--- config.mk ---
export PLATFORM = asap7
export DESIGN_NAME = multicycle_ctrl
export DESIGN_NICKNAME = d
export VERILOG_FILES = /design/src/rtl/ctrl_pkg.sv /design/src/rtl/imm_src_dec.sv /design/src/rtl/multicycle_ctrl.sv
export SDC_FILE = /design/constraint.sdc
export NUM_CORES = 1
export LEC_CHECK = 0
export ABC_AREA = 1
export BUFFER_PORTS_ARGS = -buffer_cell BUFx2_ASAP7_75t_R
export CAP_MARGIN = 10
export CELL_PAD_IN_SITES_DETAIL_PLACEMENT = 1
export CELL_PAD_IN_SITES_GLOBAL_PLACEMENT = 2
export CORE_MARGIN = 1
export CORE_UTILIZATION = 28
export CORNER = TC
export DETAILED_ROUTE_END_ITERATION = 6
export GPL_ROUTABILITY_DRIVEN = 0
export PLACE_DENSITY = 0.86
export SYNTH_ARGS = -nofsm -noshare
export SYNTH_HDL_FRONTEND = slang
export SYNTH_HIERARCHICAL = 1
export SYNTH_MINIMUM_KEEP_SIZE = 0
export SYNTH_SLANG_ARGS = --single-unit
--- constraint.sdc ---
# times in ps, capacitances in fF
create_clock -name clk -period 290 [get_ports clk]
set_input_delay 87 -clock clk [delete_from_list [all_inputs] [get_ports clk]]
set_output_delay 87 -clock clk [all_outputs]
set_load 10 [all_outputs]
--- src/rtl/ctrl_pkg.sv ---
// Shared definitions for the multicycle controller.
// Holds the FSM state encoding (also visible on state_dbg), the opcode
// constants recognised by the decoder and the 2-bit datapath select encodings.
package ctrl_pkg;

    typedef enum logic [3:0] {
        FETCH    = 4'd0,
        DECODE   = 4'd1,
        MEMADR   = 4'd2,
        MEMREAD  = 4'd3,
        MEMWB    = 4'd4,
        MEMWRITE = 4'd5,
        EXECUTER = 4'd6,
        EXECUTEI = 4'd7,
        ALUWB    = 4'd8,
        BEQ      = 4'd9,
        JAL      = 4'd10
    } state_t;

    // Opcodes
    localparam logic [6:0] OP_LW  = 7'b0000011;
    localparam logic [6:0] OP_SW  = 7'b0100011;
    localparam logic [6:0] OP_R   = 7'b0110011;
    localparam logic [6:0] OP_I   = 7'b0010011;
    localparam logic [6:0] OP_BEQ = 7'b1100011;
    localparam logic [6:0] OP_JAL = 7'b1101111;

    // ResultSrc
    localparam logic [1:0] RES_ALUOUT = 2'b00;
    localparam logic [1:0] RES_DATA   = 2'b01;
    localparam logic [1:0] RES_ALU    = 2'b10;

    // ALUSrcA
    localparam logic [1:0] SRCA_PC    = 2'b00;
    localparam logic [1:0] SRCA_OLDPC = 2'b01;
    localparam logic [1:0] SRCA_REG   = 2'b10;

    // ALUSrcB
    localparam logic [1:0] SRCB_REG   = 2'b00;
    localparam logic [1:0] SRCB_IMM   = 2'b01;
    localparam logic [1:0] SRCB_FOUR  = 2'b10;

    // ALUOp
    localparam logic [1:0] ALUOP_ADD   = 2'b00;
    localparam logic [1:0] ALUOP_SUB   = 2'b01;
    localparam logic [1:0] ALUOP_FUNCT = 2'b10;

    // ImmSrc
    localparam logic [1:0] IMM_I = 2'b00;
    localparam logic [1:0] IMM_S = 2'b01;
    localparam logic [1:0] IMM_B = 2'b10;
    localparam logic [1:0] IMM_J = 2'b11;

endpackage

--- src/rtl/imm_src_dec.sv ---
// Immediate-format decoder.
// Ports:
//   op      - instruction opcode
//   imm_src - immediate format select (I/S/B/J), I for anything unrecognised
module imm_src_dec
    import ctrl_pkg::*;
(
    input  logic [6:0] op,
    output logic [1:0] imm_src
);

    always_comb begin
        imm_src = IMM_I;
        unique case (op)
            OP_LW, OP_I: imm_src = IMM_I;
            OP_SW:       imm_src = IMM_S;
            OP_BEQ:      imm_src = IMM_B;
            OP_JAL:      imm_src = IMM_J;
            default:     imm_src = IMM_I;
        endcase
    end

endmodule

--- src/rtl/multicycle_ctrl.sv ---
// Multicycle RISC-V style main controller (Moore FSM, two-process).
// Parameters:
//   MEM_WAIT_EN - 1: FETCH/MEMREAD/MEMWRITE wait for mem_ready; 0: never wait
// Ports:
//   clk, reset          - rising-edge clock, asynchronous active-high reset
//   op, zero, mem_ready - opcode, ALU zero flag, memory access done
//   PCWrite, AdrSrc, MemWrite, IRWrite, RegWrite - enables / address select
//   ResultSrc, ALUSrcA, ALUSrcB, ALUOp, ImmSrc   - 2-bit datapath selects
//   illegal_op, retire  - unsupported opcode / instruction-complete pulses
//   state_dbg           - current state encoding
module multicycle_ctrl
    import ctrl_pkg::*;
#(
    parameter bit MEM_WAIT_EN = 1'b1
) (
    input  logic       clk,
    input  logic       reset,
    input  logic [6:0] op,
    input  logic       zero,
    input  logic       mem_ready,
    output logic       PCWrite,
    output logic       AdrSrc,
    output logic       MemWrite,
    output logic       IRWrite,
    output logic       RegWrite,
    output logic [1:0] ResultSrc,
    output logic [1:0] ALUSrcA,
    output logic [1:0] ALUSrcB,
    output logic [1:0] ALUOp,
    output logic [1:0] ImmSrc,
    output logic       illegal_op,
    output logic       retire,
    output logic [3:0] state_dbg
);

    state_t     state_reg;
    state_t     state_next;
    logic       mem_rdy;
    logic       branch;
    logic       pc_update;
    logic       ir_write;
    logic [1:0] imm_src_raw;

    assign mem_rdy = MEM_WAIT_EN ? mem_ready : 1'b1;

    imm_src_dec u_imm_src_dec (
        .op      (op),
        .imm_src (imm_src_raw)
    );

    always_ff @(posedge clk or posedge reset) begin
        if (reset) begin
            state_reg <= FETCH;
        end else begin
            state_reg <= state_next;
        end
    end

    always_comb begin
        state_next = state_reg;
        AdrSrc     = 1'b0;
        MemWrite   = 1'b0;
        ir_write   = 1'b0;
        RegWrite   = 1'b0;
        ResultSrc  = RES_ALUOUT;
        ALUSrcA    = SRCA_PC;
        ALUSrcB    = SRCB_REG;
        ALUOp      = ALUOP_ADD;
        branch     = 1'b0;
        pc_update  = 1'b0;
        illegal_op = 1'b0;
        retire     = 1'b0;

        unique case (state_reg)
            FETCH: begin
                ALUSrcB   = SRCB_FOUR;
                ResultSrc = RES_ALU;
                // IR load and PC+4 commit only in the cycle the fetch completes
                ir_write  = mem_rdy;
                pc_update = mem_rdy;
                if (mem_rdy) state_next = DECODE;
            end
            DECODE: begin
                ALUSrcA = SRCA_OLDPC;
                ALUSrcB = SRCB_IMM;
                unique case (op)
                    OP_LW, OP_SW: state_next = MEMADR;
                    OP_R:         state_next = EXECUTER;
                    OP_I:         state_next = EXECUTEI;
                    OP_BEQ:       state_next = BEQ;
                    OP_JAL:       state_next = JAL;
                    default: begin
                        illegal_op = 1'b1;
                        state_next = FETCH;
                    end
                endcase
            end
            MEMADR: begin
                ALUSrcA    = SRCA_REG;
                ALUSrcB    = SRCB_IMM;
                state_next = (op == OP_LW) ? MEMREAD : MEMWRITE;
            end
            MEMREAD: begin
                AdrSrc = 1'b1;
                if (mem_rdy) state_next = MEMWB;
            end
            MEMWB: begin
                ResultSrc  = RES_DATA;
                RegWrite   = 1'b1;
                retire     = 1'b1;
                state_next = FETCH;
            end
            MEMWRITE: begin
                AdrSrc   = 1'b1;
                MemWrite = 1'b1;
                if (mem_rdy) begin
                    retire     = 1'b1;
                    state_next = FETCH;
                end
            end
            EXECUTER: begin
                ALUSrcA    = SRCA_REG;
                ALUSrcB    = SRCB_REG;
                ALUOp      = ALUOP_FUNCT;
                state_next = ALUWB;
            end
            EXECUTEI: begin
                ALUSrcA    = SRCA_REG;
                ALUSrcB    = SRCB_IMM;
                ALUOp      = ALUOP_FUNCT;
                state_next = ALUWB;
            end
            ALUWB: begin
                RegWrite   = 1'b1;
                retire     = 1'b1;
                state_next = FETCH;
            end
            BEQ: begin
                ALUSrcA    = SRCA_REG;
                ALUSrcB    = SRCB_REG;
                ALUOp      = ALUOP_SUB;
                branch     = 1'b1;
                retire     = 1'b1;
                state_next = FETCH;
            end
            JAL: begin
                ALUSrcA    = SRCA_OLDPC;
                ALUSrcB    = SRCB_FOUR;
                pc_update  = 1'b1;
                state_next = ALUWB;
            end
            default: state_next = FETCH;
        endcase
    end

    // Reset forces FETCH asynchronously, but the FETCH enables must not fire
    // while reset is still held, so they are masked here.
    assign PCWrite   = ~reset & ((branch & zero) | pc_update);
    assign IRWrite   = ~reset & ir_write;
    assign ImmSrc    = reset ? IMM_I : imm_src_raw;
    assign state_dbg = state_reg;

endmodule

== Yosys cells after proc, flatten, opt, wreduce, memory -nomap -nowiden ==
Cells that the tools add are included.
Word-level totals
  register bits: 4
  bits of input ports: 11
  word-level logic and storage cells: 60
Cells by class
  equality and inequality tests: 19
  muxes and demuxes: 22
  bitwise gates (word level): 5
  reductions and logical operators: 13
Operators by type and width (number)
  one-hot mux 4 bit (6 select lines): 1
  one-hot mux 4 bit (5 select lines): 1
  equality test 4 x 3 -> 1 bit, second input constant: 4
  one-hot mux 2 bit (2 select lines): 4
  equality test 7 x 6 -> 1 bit, second input constant: 2
  equality test 7 bit, second input constant: 2
  equality test 4 bit, second input constant: 3
  two-way mux 4 bit: 3
  OR reduction 2 bit: 6
  OR reduction 3 bit: 3
  equality test 4 x 2 -> 1 bit, second input constant: 2
  two-way mux 1 bit: 8
  equality test 7 x 2 -> 1 bit, second input constant: 1
  equality test 7 x 5 -> 1 bit, second input constant: 1
  != test 2 bit, second input constant: 3
  one-hot mux 2 bit (3 select lines): 1
  OR reduction 6 bit: 1
  equality test 4 x 1 -> 1 bit, second input constant: 1
  logical NOT 4 bit: 1
  one-hot mux 1 bit (2 select lines): 2
  OR reduction 4 bit: 1
  bitwise AND 1 bit: 3
  two-way mux 3 bit: 1
  AND reduction 3 bit: 1
  3 further kinds: 3

== Logic depth before layout (Yosys ltp) ==
Gate-level depths: netlist (run 1).
  word-level depth: 5
  gate-level depth with buffers: 8
  depth with buffers taken out: 7

== Hierarchy ==
Netlist (run 1), hierarchy kept.
By module, submodules not included
  multicycle_ctrl: instances 1, cells an instance 86, area each 9.273 um^2
  imm_src_dec: instances 1, cells an instance 17, area each 1.516 um^2

== Worst setup path before layout (run 1) ==
OpenSTA, ideal clock, no wires.
  path type: register to output
  start: register state_reg[2] (netlist: state_dbg[2])
  end: output retire
  arrival time: 272.4 ps
  required time: 203.0 ps
  setup slack: -69.4 ps
  stages on the path, launching flop included: 6
  buffers on the path: 1
  path through: DFFASRHQNx1 INVx2 NOR2x1 OA211x2 BUFx6f OR3x1
On the way
  cells in the longest elaborated chain, start to end: 3
  elaborated cells between the ends (all ways): 6
Ends and longest elaborated chain
  from (decl): RTL line multicycle_ctrl.sv:36  | state_t state_reg;
  from (signal assigned): RTL line multicycle_ctrl.sv:55  | state_reg <= state_next;
  equality test 4 bit / equality test 4 x 3 -> 1 bit (equally long branches): RTL line multicycle_ctrl.sv:74  | unique case (state_reg)
  OR reduction 3 bit (no source line)
  one-hot mux 1 bit (2 select lines) (*): RTL line multicycle_ctrl.sv:74
  to (decl): RTL line multicycle_ctrl.sv:32  | output logic retire,
Mark *: on every way between the ends. The rest lies on a longest branch, timed or not.

== Worst setup path after layout (run 1) ==
  start: register state_reg[3] (netlist: state_dbg[3])
  end: output retire
Same word-level chain as after synthesis.

==> key figures, run 1 <==
Finish
  – Layout Nets: 185
  – Multi-input logic area: 8.41 um^2
  – Share of cells above drive strength 1: between 60% and 70%
  – Seq. cell area: roughly 1.5 um^2
  – Area Overhead vs Synth: 89.7%
  – Diodes inserted: 0
  – Post-route insts no fill: 216
  – Final Core Density: approximately 56%
  – Filler cell count in the final layout: 290
  – Max reg flops: 4

Flow run
  – Max-Cap Viols: 0

Synth
  – Yosys top cell by area: DFFASRHQNx1
  – Synthesized cell area: 10.8 um^2
  – Post-synthesis register bit count: 4
  – Yosys warns: 33
  – Synth cell count leaders: NAND2x1, NOR2x1, INVx1
  – Async SR Flop Fraction: between 90% and 100%
  – Yosys top cell area share: between 10 and 15%
  – Mean Syn Cell Area: around 0.10 um^2
  – Sequential share of the synthesized area: ~14%
  – Most frequent cell after synthesis: NAND2x1
  – Distinct cells, synth: 24
  – Main synth FF type: DFFASRHQNx1
  – Mapped Cells: 103
  – Synth area leaders: DFFASRHQNx1, NAND2x1, NOR2x1, OAI21x1, NAND2x2

Critical path
  – Crit path launch type: flip-flop
  – Most Frequent Cell on Critical Path: BUFx6f
  – Worst reg2reg path startpoint: state_dbg[2]$_DFFE_PP0P_
  – Data required, critical path: 203 ps
  – Flop-to-flop setup slack: between 50 and 60 ps
  – Critical path type: flip-flop to primary output
  – Register-to-Register Path Depth: 8
  – Critical path, cell by cell: BUFx6f > INVx4 > NOR2x2 > OA211x2 > OR3x2 > BUFx6f
  – Arrival @ worst endpoint: between 200 and 250 ps
  – CP max-delay cell: DFFASRHQNx1
  – Crit Reg-Reg Endpoint: state_dbg[2]$_DFFE_PP0P_
  – Setup crit end kind: primary output
  – Worst-path maximum fanout: 6
  – Max incr delay on CP: around 60 ps

Drt
  – First-pass DRT Iterations: 2
  – # DRC: 0
  – DRT iter0 DRCs: 11
  – Via density: around 4.7
  – Final WL: about 310 um
  – Post-route ant nets: 0
  – Vias after detailed routing: a little over 1000
  – Post-DR wirelength/cell: about 1.4 um

Placed design
  – DP HPWL: 257 um
  – Port Buffers: 31
  – Placed cells: roughly 210

Timing
  – Setup violations, final: 14
  – Worst rel slew slack: approximately 84%
  – Hold WS: just over 80 ps
  – Final Cycle Share: 112%
  – Post-layout min period: 325 ps
  – Final Hold Viols: 0
  – Clock skew: ~1.5 ps
  – Post-route setup slack: -35.0 ps
  – Worst-Margin Slew: between 50 and 60 ps
  – Pins over their slew limit: 0
  – RSZ-0062 raised after global routing: yes
  – Setup tns final: -243 ps
  – F_max: just over 3000 MHz

CTS
  – Clock net sink count: 4
  – Clock slew at reported path FFs: roughly 10 ps
  – H-tree depth: 1
  – CTS max path bufs: 2
  – Root buf cell: BUFx2
  – Hold_buf cts: 0
  – CTS Buf Count: 3
  – Clock Latency Late Sink: approximately 35 ps
  – CTS tree: done

Global route
  – Overflow after GRT: 0
  – Vias in the first global route: 1174
  – First-pass GRT wire length: around 540 um
  – Largest net degree at the start of global routing: 10
  – Global Route Usage Sum: around 6.4%

Floorplan
  – Core Footprint: 36.6 um^2
  – Die ar.: 67.4 um^2
  – Die Y: around 8.2 um
  – Chip Width: between 8 and 9 um
  – Row count: 22
  – Io pins: 32
  – Starting density of the core: around 30%

Hold path
  – Hold Crit Class: primary input to async pin

Run status
  – Outcome: finished, violations left
  – Violated checks: setup timing

Power and ir drop
  – Peak supply drop: 3.21 mV
  – P_leak: 0.0249 uW
  – Pwr per Cell Area: ~14000 mW/mm^2
[where the power goes]
group	switching, uW	internal [uW]	leakage [uW]
registers	1.49	15.5	0.000604
logic	136	107	0.0241
clock network	6.59	10.4	0.000205
total	144	133	0.0249
[placed cells by master (no fill, tap or decap), drive strengths merged, types with 4 or more instances in the layout]
master and count:
AND2 8, AND3 5, AOI21 4, BUF 71
DFFASRHQN 4, INV 17, NAND2 22, NOR2 18
OAI21 7, TIEHI 4
[per-stage QoR]
| step | worst slack [ps] | cell area [um^2] | total power [uW] |
|---|---|---|---|
| 3_5_place_dp | -35.0 | 17.0 | 211 |
| 4_1_cts | -36.0 | 20.1 | 277 |
| 5_1_grt | -42.8 | 20.5 | 286 |
| 3_3_place_gp | -30.3 | 17.0 | 209 |
| 2_1_floorplan | -54.3 | 11.3 | 165 |
| 6_report | -35.0 | 20.5 | 277 |
[area by class of cell]
class / instances / area share, %
Timing Repair Buffer: 68 / 38.0
Sequential cell: 4 / 7.41
Tap cell: 44 / 6.27
Multi-Input combinational cell: 76 / 41.1
Inverter: 17 / 5.27
Tie cell: 4 / 0.855
Clock buffer: 3 / 1.07
[kinds of logic (layout without fill, tap and decap cells)]
| logic type | after synthesis | count (layout) | share of synthesized area, % |
|---|---|---|---|
| buffers and inverters | 22 | 88 | 13.8 |
| flip-flops | 4 | 4 | 14.1 |
| AO/OA/AOI/OAI | 15 | 15 | 15.9 |
| AND/OR/NAND/NOR | 61 | 61 | 55.8 |
| other | 1 | 4 | 0.405 |
[timing repair]
item,in CTS,in global routing
resized for setup,76,8
pin swaps,13,8
endpoints found under the hold margin,0,0
setup endpoints to repair,17,17
setup buffers,7,1
[metal layers]
| metal | routed length (um) | share of wire, % | global-route usage, % | vias up |
|---|---|---|---|---|
| M1 | - | - | - | 456 |
| M2 | 99 | 32 | 10.4 | 512 |
| M6 | 0 | 0 | 0 | 0 |
| M5 | 14 | 4.5 | 3.03 | 0 |
| M3 | 179 | 58 | 15.9 | 43 |
| M4 | 18 | 5.8 | 1.35 | 11 |
| M7 | 0 | 0 | 0 | - |
[worst max-delay path, delay by kind of cell (launching register included)]
family,cells,cell delay [ps]
buffers and inverters,3,60
DFF,1,58
and+or+nand+nor,2,48
AOI/OAI and AO/OA,1,35
[how the worst max path moves through the flow]
stage,endpoint,startpoint
after floorplan,retire,state_dbg[2]$_DFFE_PP0P_
after global placement,illegal_op,op[2]
final,retire,state_dbg[3]$_DFFE_PP0P_
after detailed placement,illegal_op,op[2]
after global routing,retire,state_dbg[3]$_DFFE_PP0P_
after CTS,retire,state_dbg[3]$_DFFE_PP0P_
Note: power is estimated with default switching activity, not from simulation.
==> inputs of run 2 (changes only) <==
- PLACE_DENSITY: 0.86 -> default
- PLACE_DENSITY_LB_ADDON: default -> 0.1
==> key figures, run 2 (synthesized netlist as in run 1, its figures left out) <==
Floorplan
  – Chip Width: 8.21 um (unchanged)
  – Io pins: 32 (unchanged)
  – Die ar.: 67.4 um^2 (unchanged)
  – Core Footprint: 36.6 um^2 (unchanged)
  – Die Y: 8.21 um (unchanged)
  – Starting density of the core: 29.5% (unchanged)
  – Row count: 22 (unchanged)

CTS
  – CTS max path bufs: 2 (unchanged)
  – CTS Buf Count: 3 (unchanged)
  – Hold_buf cts: 0 (unchanged)
  – Clock net sink count: 4 (unchanged)
  – Root buf cell: BUFx2 (unchanged)
  – CTS tree: done (unchanged)
  – H-tree depth: 1 (unchanged)
  – Clock slew at reported path FFs: 9 ps (was 10 ps)
  – Clock Latency Late Sink: 34 ps (was 35 ps)

Global route
  – Gr busiest metal: M2 (was M3)
  – Global Route Usage Sum: 5.79% (was 6.39%)
  – Largest net degree at the start of global routing: 8 (was 10)
  – Overflow after GRT: 0 (unchanged)
  – Vias in the first global route: 1129 (was 1174)
  – M3 usage: 11.5% (was 15.9%)
  – First-pass GRT wire length: 498 um (was 535 um)
  – GR Util M2: 12.3% (was 10.4%)
  – M4 usage: 2.09% (was 1.35%)

Timing
  – Setup violations, final: 15 (was 14)
  – Pins over their slew limit: 0 (unchanged)
  – F_max: 3060 MHz (was 3080 MHz)
  – Post-route setup slack: -37.0 ps (was -35.0 ps)
  – Clock skew: 1.15 ps (was 1.48 ps)
  – Worst-Margin Slew: 51.3 ps (was 51.8 ps)
  – RSZ-0062 raised after global routing: yes (unchanged)
  – Worst rel slew slack: 84.0% (was 83.8%)
  – Final Cycle Share: 113% (was 112%)
  – Final Hold Viols: 0 (unchanged)
  – Post-layout min period: 327 ps (was 325 ps)

Finish
  – Post-route insts no fill: 213 (was 216)
  – Multi-input logic area: 8.30 um^2 (was 8.41 um^2)
  – Diodes inserted: 0 (unchanged)
  – Layout Nets: 182 (was 185)
  – Final non-filler cell area: 19.9 um^2 (was 20.5 um^2)
  – Commonest non-fill, non-tap cell in the layout: BUFx3 (unchanged)
  – Seq. cell area: 1.52 um^2 (unchanged)
  – Filler cell count in the final layout: 297 (was 290)
  – Share of cells above drive strength 1: 62.7% (was 64.0%)
  – Commonest non-fill, non-tap cells in the layout: BUFx3, BUFx6f, NAND2x1 (unchanged)
  – Final Core Density: 54.5% (was 56.0%)
  – Max reg flops: 4 (unchanged)
  – Area Overhead vs Synth: 84.9% (was 89.7%)

Power and ir drop
  – Switching share of power: 53.1% (was 52.0%)
  – Pwr per Cell Area: 13500 mW/mm^2 (about the same)
  – P_leak: 0.0243 uW (was 0.0249 uW)
  – Total power: 269 uW (was 277 uW)
  – Internal power: 126 uW (was 133 uW)
  – Peak supply drop: 4.30 mV (was 3.21 mV)
  – Logic pwr share: 87.4% (was 87.7%)
  – Sequential share of power: 6.4% (was 6.1%)
  – Net Sw Power: 143 uW (was 144 uW)
  – Clock Power Share: 6.2% (was 6.1%)

Hold path
  – Hold Crit Class: primary input to async pin (unchanged)

Critical path
  – Critical path, cell by cell: BUFx6f > INVx3 > NOR2x1 > OA211x2 > OR3x2 > BUFx6f (was BUFx6f > INVx4 > NOR2x2 > OA211x2 > OR3x2 > BUFx6f)
  – Critical path type: flip-flop to primary output (unchanged)
  – Setup crit end kind: primary output (unchanged)
  – Worst-path maximum fanout: 6 (unchanged)
  – Most Frequent Cell on Critical Path: BUFx6f (unchanged)
  – Flop-to-flop setup slack: 59 ps (was 55 ps)
  – Data required, critical path: 203 ps (about the same)
  – CP max-delay cell: DFFASRHQNx1 (unchanged)
  – Arrival @ worst endpoint: 240 ps (was 238 ps)
  – Crit path launch type: flip-flop (unchanged)
  – Max incr delay on CP: 59 ps (was 58 ps)

Drt
  – Final WL: 290 um (was 311 um)
  – Via density: 4.95 (was 4.73)
  – # DRC: 0 (unchanged)
  – Post-route ant nets: 0 (unchanged)
  – Vias after detailed routing: 1055 (was 1022)
  – DRT iter0 DRCs: 16 (was 11)
  – First-pass DRT Iterations: 2 (unchanged)
  – Post-DR wirelength/cell: 1.36 um (was 1.44 um)

Placed design
  – DP Area: 17.5 um^2 (was 17.0 um^2)
  – Port Buffers: 31 (unchanged)
  – Placed cells: 209 (was 205)
  – DP HPWL: 254 um (was 257 um)
  – Setup WS pre-CTS: -36.9 ps (was -35.0 ps)

Run status
  – Outcome: finished, violations left (unchanged)
  – Violated checks: setup timing (unchanged)

Flow run
  – Max-Cap Viols: 0 (unchanged)
[run 2: cell types whose count changed in the layout (fill, tap and decap cells not counted), sizes merged]
cell and change:
BUF -3
[run 2: what timing repair did]
| action | 4_1_cts | 5_1_grt |
|---|---|---|
| setup endpoints to repair | 17 | 17 |
| pin swaps | 14 | 8 |
| hold endpoints to repair | 0 | 0 |
| gates resized for setup | 69 | 7 |
| setup buffers | 1 | 1 |
[run 2: worst paths after layout]
| kind | from | end | cells after the start |
|---|---|---|---|
| max | state_dbg[2]$_DFFE_PP0P_ | retire | 6 |
| min | reset | state_dbg[0]$_DFFE_PP0P_ | 3 |
| max reg2reg | state_dbg[1]$_DFFE_PP0P_ | state_dbg[2]$_DFFE_PP0P_ | 9 |
| min reg2reg | state_dbg[2]$_DFFE_PP0P_ | state_dbg[2]$_DFFE_PP0P_ | 3 |
| max in group asynchronous | reset | state_dbg[3]$_DFFE_PP0P_ | 3 |
| min in group clk | state_dbg[2]$_DFFE_PP0P_ | state_dbg[2]$_DFFE_PP0P_ | 3 |
[run 2: metrics by stage]
stage	TNS (ps)	hold WS, ps
finish	-267	81.2
global route	-392	81.9
CTS	-286	82.1
detailed placement	-115	98.4
global placement	-98.7	96.2
floorplan	-192	76.4
[run 2: layout make-up]
class | count | area share, %
Sequential cell | 4 | 7.60
Multi-Input combinational cell | 76 | 41.6
Tap cell | 44 | 6.43
Clock buffer | 3 | 1.10
Inverter | 17 | 5.34
Timing Repair Buffer | 65 | 37.1
Tie cell | 4 | 0.877
[run 2: power by group through the flow]
stage | registers (uW) | logic, uW | clock network [uW]
finish | 17.2 | 235 | 16.6
global route | 17.4 | 243 | 17.9
CTS | 17.3 | 236 | 17.0
detailed placement | 17.4 | 202 | 0
global placement | 17.2 | 201 | 0
floorplan | 19.7 | 145 | 0
[run 2: critical path, delay by kind of cell, from the launching register on]
| family | cells | cell delay, ps |
|---|---|---|
| AND/OR/NAND/NOR | 2 | 49 |
| AO/OA/AOI/OAI | 1 | 36 |
| buffers and inverters | 3 | 59 |
| flip-flops | 1 | 59 |
[run 2: layer usage]
layer | routed length, um | part of all wire (%) | vias up
M1 | - | - | 450
M2 | 112 | 39 | 537
M3 | 144 | 50 | 44
M4 | 18 | 6.2 | 24
M5 | 15 | 5.2 | 0
M6 | 0 | 0 | 0
M7 | 0 | 0 | -
==> inputs of run 3 (changes only) <==
==> constraint.sdc (replaced) <==
# times in ps, capacitances in fF
create_clock -name clk -period 290 [get_ports clk]
set_input_delay 87 -clock clk [delete_from_list [all_inputs] [get_ports clk]]
set_output_delay 87 -clock clk [all_outputs]
set_load 5 [all_outputs]
==> key figures, run 3 (synthesized netlist as in run 1, its figures left out) <==
Run status
  – Outcome: finished, violations left (unchanged)
  – Violated checks: setup timing (unchanged)

Global route
  – Largest net degree at the start of global routing: 9 (was 8)
  – Overflow after GRT: 0 (unchanged)
  – Global Route Usage Sum: 5.54% (was 5.79%)
  – First-pass GRT wire length: 474 um (was 498 um)
  – Vias in the first global route: 1158 (was 1129)

Critical path
  – Setup crit end kind: primary output (unchanged)
  – Flop-to-flop setup slack: 37 ps (was 59 ps)
  – CP max-delay cell: DFFASRHQNx1 (unchanged)
  – Crit path launch type: flip-flop (unchanged)
  – Worst-path maximum fanout: 6 (unchanged)
  – Number of buffers and inverters on the critical path: 3 (unchanged)
  – Max incr delay on CP: 59 ps (about the same)
  – Most Frequent Cell on Critical Path: BUFx6f (unchanged)
  – Delay-heaviest family, CP: flip-flops (unchanged)
  – Data required, critical path: 203 ps (about the same)
  – Arrival @ worst endpoint: 235 ps (was 240 ps)
  – Critical path, cell by cell: BUFx6f > INVx4 > NOR2x2 > OA211x2 > OR3x2 > BUFx6f (was BUFx6f > INVx3 > NOR2x1 > OA211x2 > OR3x2 > BUFx6f)
  – Critical path type: flip-flop to primary output (unchanged)

Floorplan
  – Starting density of the core: 29.5% (unchanged)
  – Chip Width: 8.21 um (unchanged)
  – Die Y: 8.21 um (unchanged)
  – Io pins: 32 (unchanged)
  – Die ar.: 67.4 um^2 (unchanged)
  – Core Footprint: 36.6 um^2 (unchanged)
  – Row count: 22 (unchanged)

Drt
  – First-pass DRT Iterations: 2 (unchanged)
  – Final WL: 296 um (was 290 um)
  – # DRC: 0 (unchanged)
  – Via density: 5.00 (was 4.95)
  – DRT iter0 DRCs: 22 (was 16)
  – Post-DR wirelength/cell: 1.40 um (was 1.36 um)
  – Vias after detailed routing: 1061 (was 1055)
  – Post-route ant nets: 0 (unchanged)

CTS
  – Clock Latency Late Sink: 34 ps (about the same)
  – Hold_buf cts: 0 (unchanged)
  – H-tree depth: 1 (unchanged)
  – Root buf cell: BUFx2 (unchanged)
  – Clock slew at reported path FFs: 9 ps (about the same)
  – CTS max path bufs: 2 (unchanged)
  – CTS tree: done (unchanged)
  – CTS Buf Count: 3 (unchanged)
  – Clock net sink count: 4 (unchanged)

Power and ir drop
  – P_leak: 0.0232 uW (was 0.0243 uW)
  – Peak supply drop: 2.86 mV (was 4.30 mV)
  – Pwr per Cell Area: 10700 mW/mm^2 (was 13500 mW/mm^2)

Finish
  – Max reg flops: 4 (unchanged)
  – Final non-filler cell area: 19.4 um^2 (was 19.9 um^2)
  – Final Core Density: 53.2% (was 54.5%)
  – Share of cells above drive strength 1: 62.5% (was 62.7%)
  – Post-route insts no fill: 212 (was 213)
  – Layout Nets: 181 (was 182)
  – Diodes inserted: 0 (unchanged)
  – Commonest non-fill, non-tap cell in the layout: BUFx3 (unchanged)
  – Commonest non-fill, non-tap cells in the layout: BUFx3, BUFx6f, NAND2x1 (unchanged)
  – Area Overhead vs Synth: 80.3% (was 84.9%)

Timing
  – Pins over their slew limit: 0 (unchanged)
  – Setup violations, final: 13 (was 15)
  – Worst rel slew slack: 88.8% (was 84.0%)
  – Post-route setup slack: -31.6 ps (was -37.0 ps)
  – Worst-Margin Slew: 35.9 ps (was 51.3 ps)
  – Final Hold Viols: 0 (unchanged)
  – F_max: 3110 MHz (was 3060 MHz)
  – RSZ-0062 raised after global routing: yes (unchanged)
  – Hold WS: 80.3 ps (was 81.2 ps)
  – Post-layout min period: 322 ps (was 327 ps)
  – Clock skew: 1.32 ps (was 1.15 ps)
  – Final Cycle Share: 111% (was 113%)

Flow run
  – Max-Cap Viols: 0 (unchanged)

Placed design
  – Setup WS pre-CTS: -24.8 ps (was -36.9 ps)
  – Port Buffers: 31 (unchanged)
  – DP HPWL: 252 um (was 254 um)
  – DP Area: 16.3 um^2 (was 17.5 um^2)
  – Placed cells: 199 (was 209)

Hold path
  – Hold Crit Class: primary input to async pin (unchanged)
## run 3: cell types whose count changed in the layout (fill, tap and decap cells not counted)
| cell | change |
|---|---|
| BUFx3 | +4 |
| BUFx6f | -3 |
| BUFx12f | -2 |
| AND3x1 | -1 |
| AND3x4 | +1 |
| AO221x1 | +1 |
| AO221x2 | -1 |
| INVx3 | -1 |
| INVx4 | +1 |
## run 3: report_power, final
part | total [uW] | switching [uW] | internal (uW)
Clock | 16.4 | 6.07 | 10.4
Combinational | 175 | 95.0 | 80.1
Sequential | 17.0 | 1.47 | 15.6
## run 3: repair_timing
action,in CTS,in global routing
cloned,0,0
endpoints found under the setup margin,17,17
gates resized for setup,59,17
setup buffers,7,3
pin swaps,18,8
## run 3: path summary, 6_finish.rpt
path / start / to / cells past startpoint
max reg2reg: state_dbg[1]$_DFFE_PP0P_ / state_dbg[2]$_DFFE_PP0P_ / 10
max: state_dbg[3]$_DFFE_PP0P_ / retire / 6
min reg2reg: state_dbg[0]$_DFFE_PP0P_ / state_dbg[1]$_DFFE_PP0P_ / 3
min: reset / state_dbg[0]$_DFFE_PP0P_ / 3
max in group asynchronous: reset / state_dbg[1]$_DFFE_PP0P_ / 3
min in group clk: state_dbg[0]$_DFFE_PP0P_ / state_dbg[1]$_DFFE_PP0P_ / 3
## run 3: worst reg2reg max path: stages (launching register included)
cell and delay [ps]:
DFFASRHQNx1 60, BUFx6f 27, INVx8 10, NOR2x2 16, NAND2x2 18, BUFx6f 20, NAND2x2 10, BUFx3 20
OAI21x1 19, OAI21x1 21, NAND2x2 13
## run 3: metal layers
| metal | GRT usage, % | share of wire [%] | up-vias | wire length [um] |
|---|---|---|---|---|
| M1 | - | - | 448 | - |
| M2 | 11.1 | 39 | 548 | 116 |
| M3 | 11.5 | 48 | 41 | 143 |
| M4 | 1.90 | 5.4 | 24 | 16 |
| M5 | 2.51 | 6.4 | 0 | 19 |
| M6 | 0 | 0 | 0 | 0 |
| M7 | 0 | 0 | - | 0 |
## run 3: final cells by class
| cell class | instances | area (um^2) |
|---|---|---|
| Clock buffer | 3 | 0.219 |
| Fill cell | 307 | 17.1 |
| Inverter | 17 | 1.08 |
| Multi-Input combinational cell | 76 | 8.40 |
| Sequential cell | 4 | 1.52 |
| Tap cell | 44 | 1.28 |
| Tie cell | 4 | 0.175 |
| Timing Repair Buffer | 64 | 6.78 |
## run 3: through the flow
step / power (uW) / setup TNS [ps]
floorplan: 121 / -55.1
global placement: 165 / -51.6
detailed placement: 165 / -60.9
CTS: 204 / -214
global route: 216 / -297
finish: 209 / -204
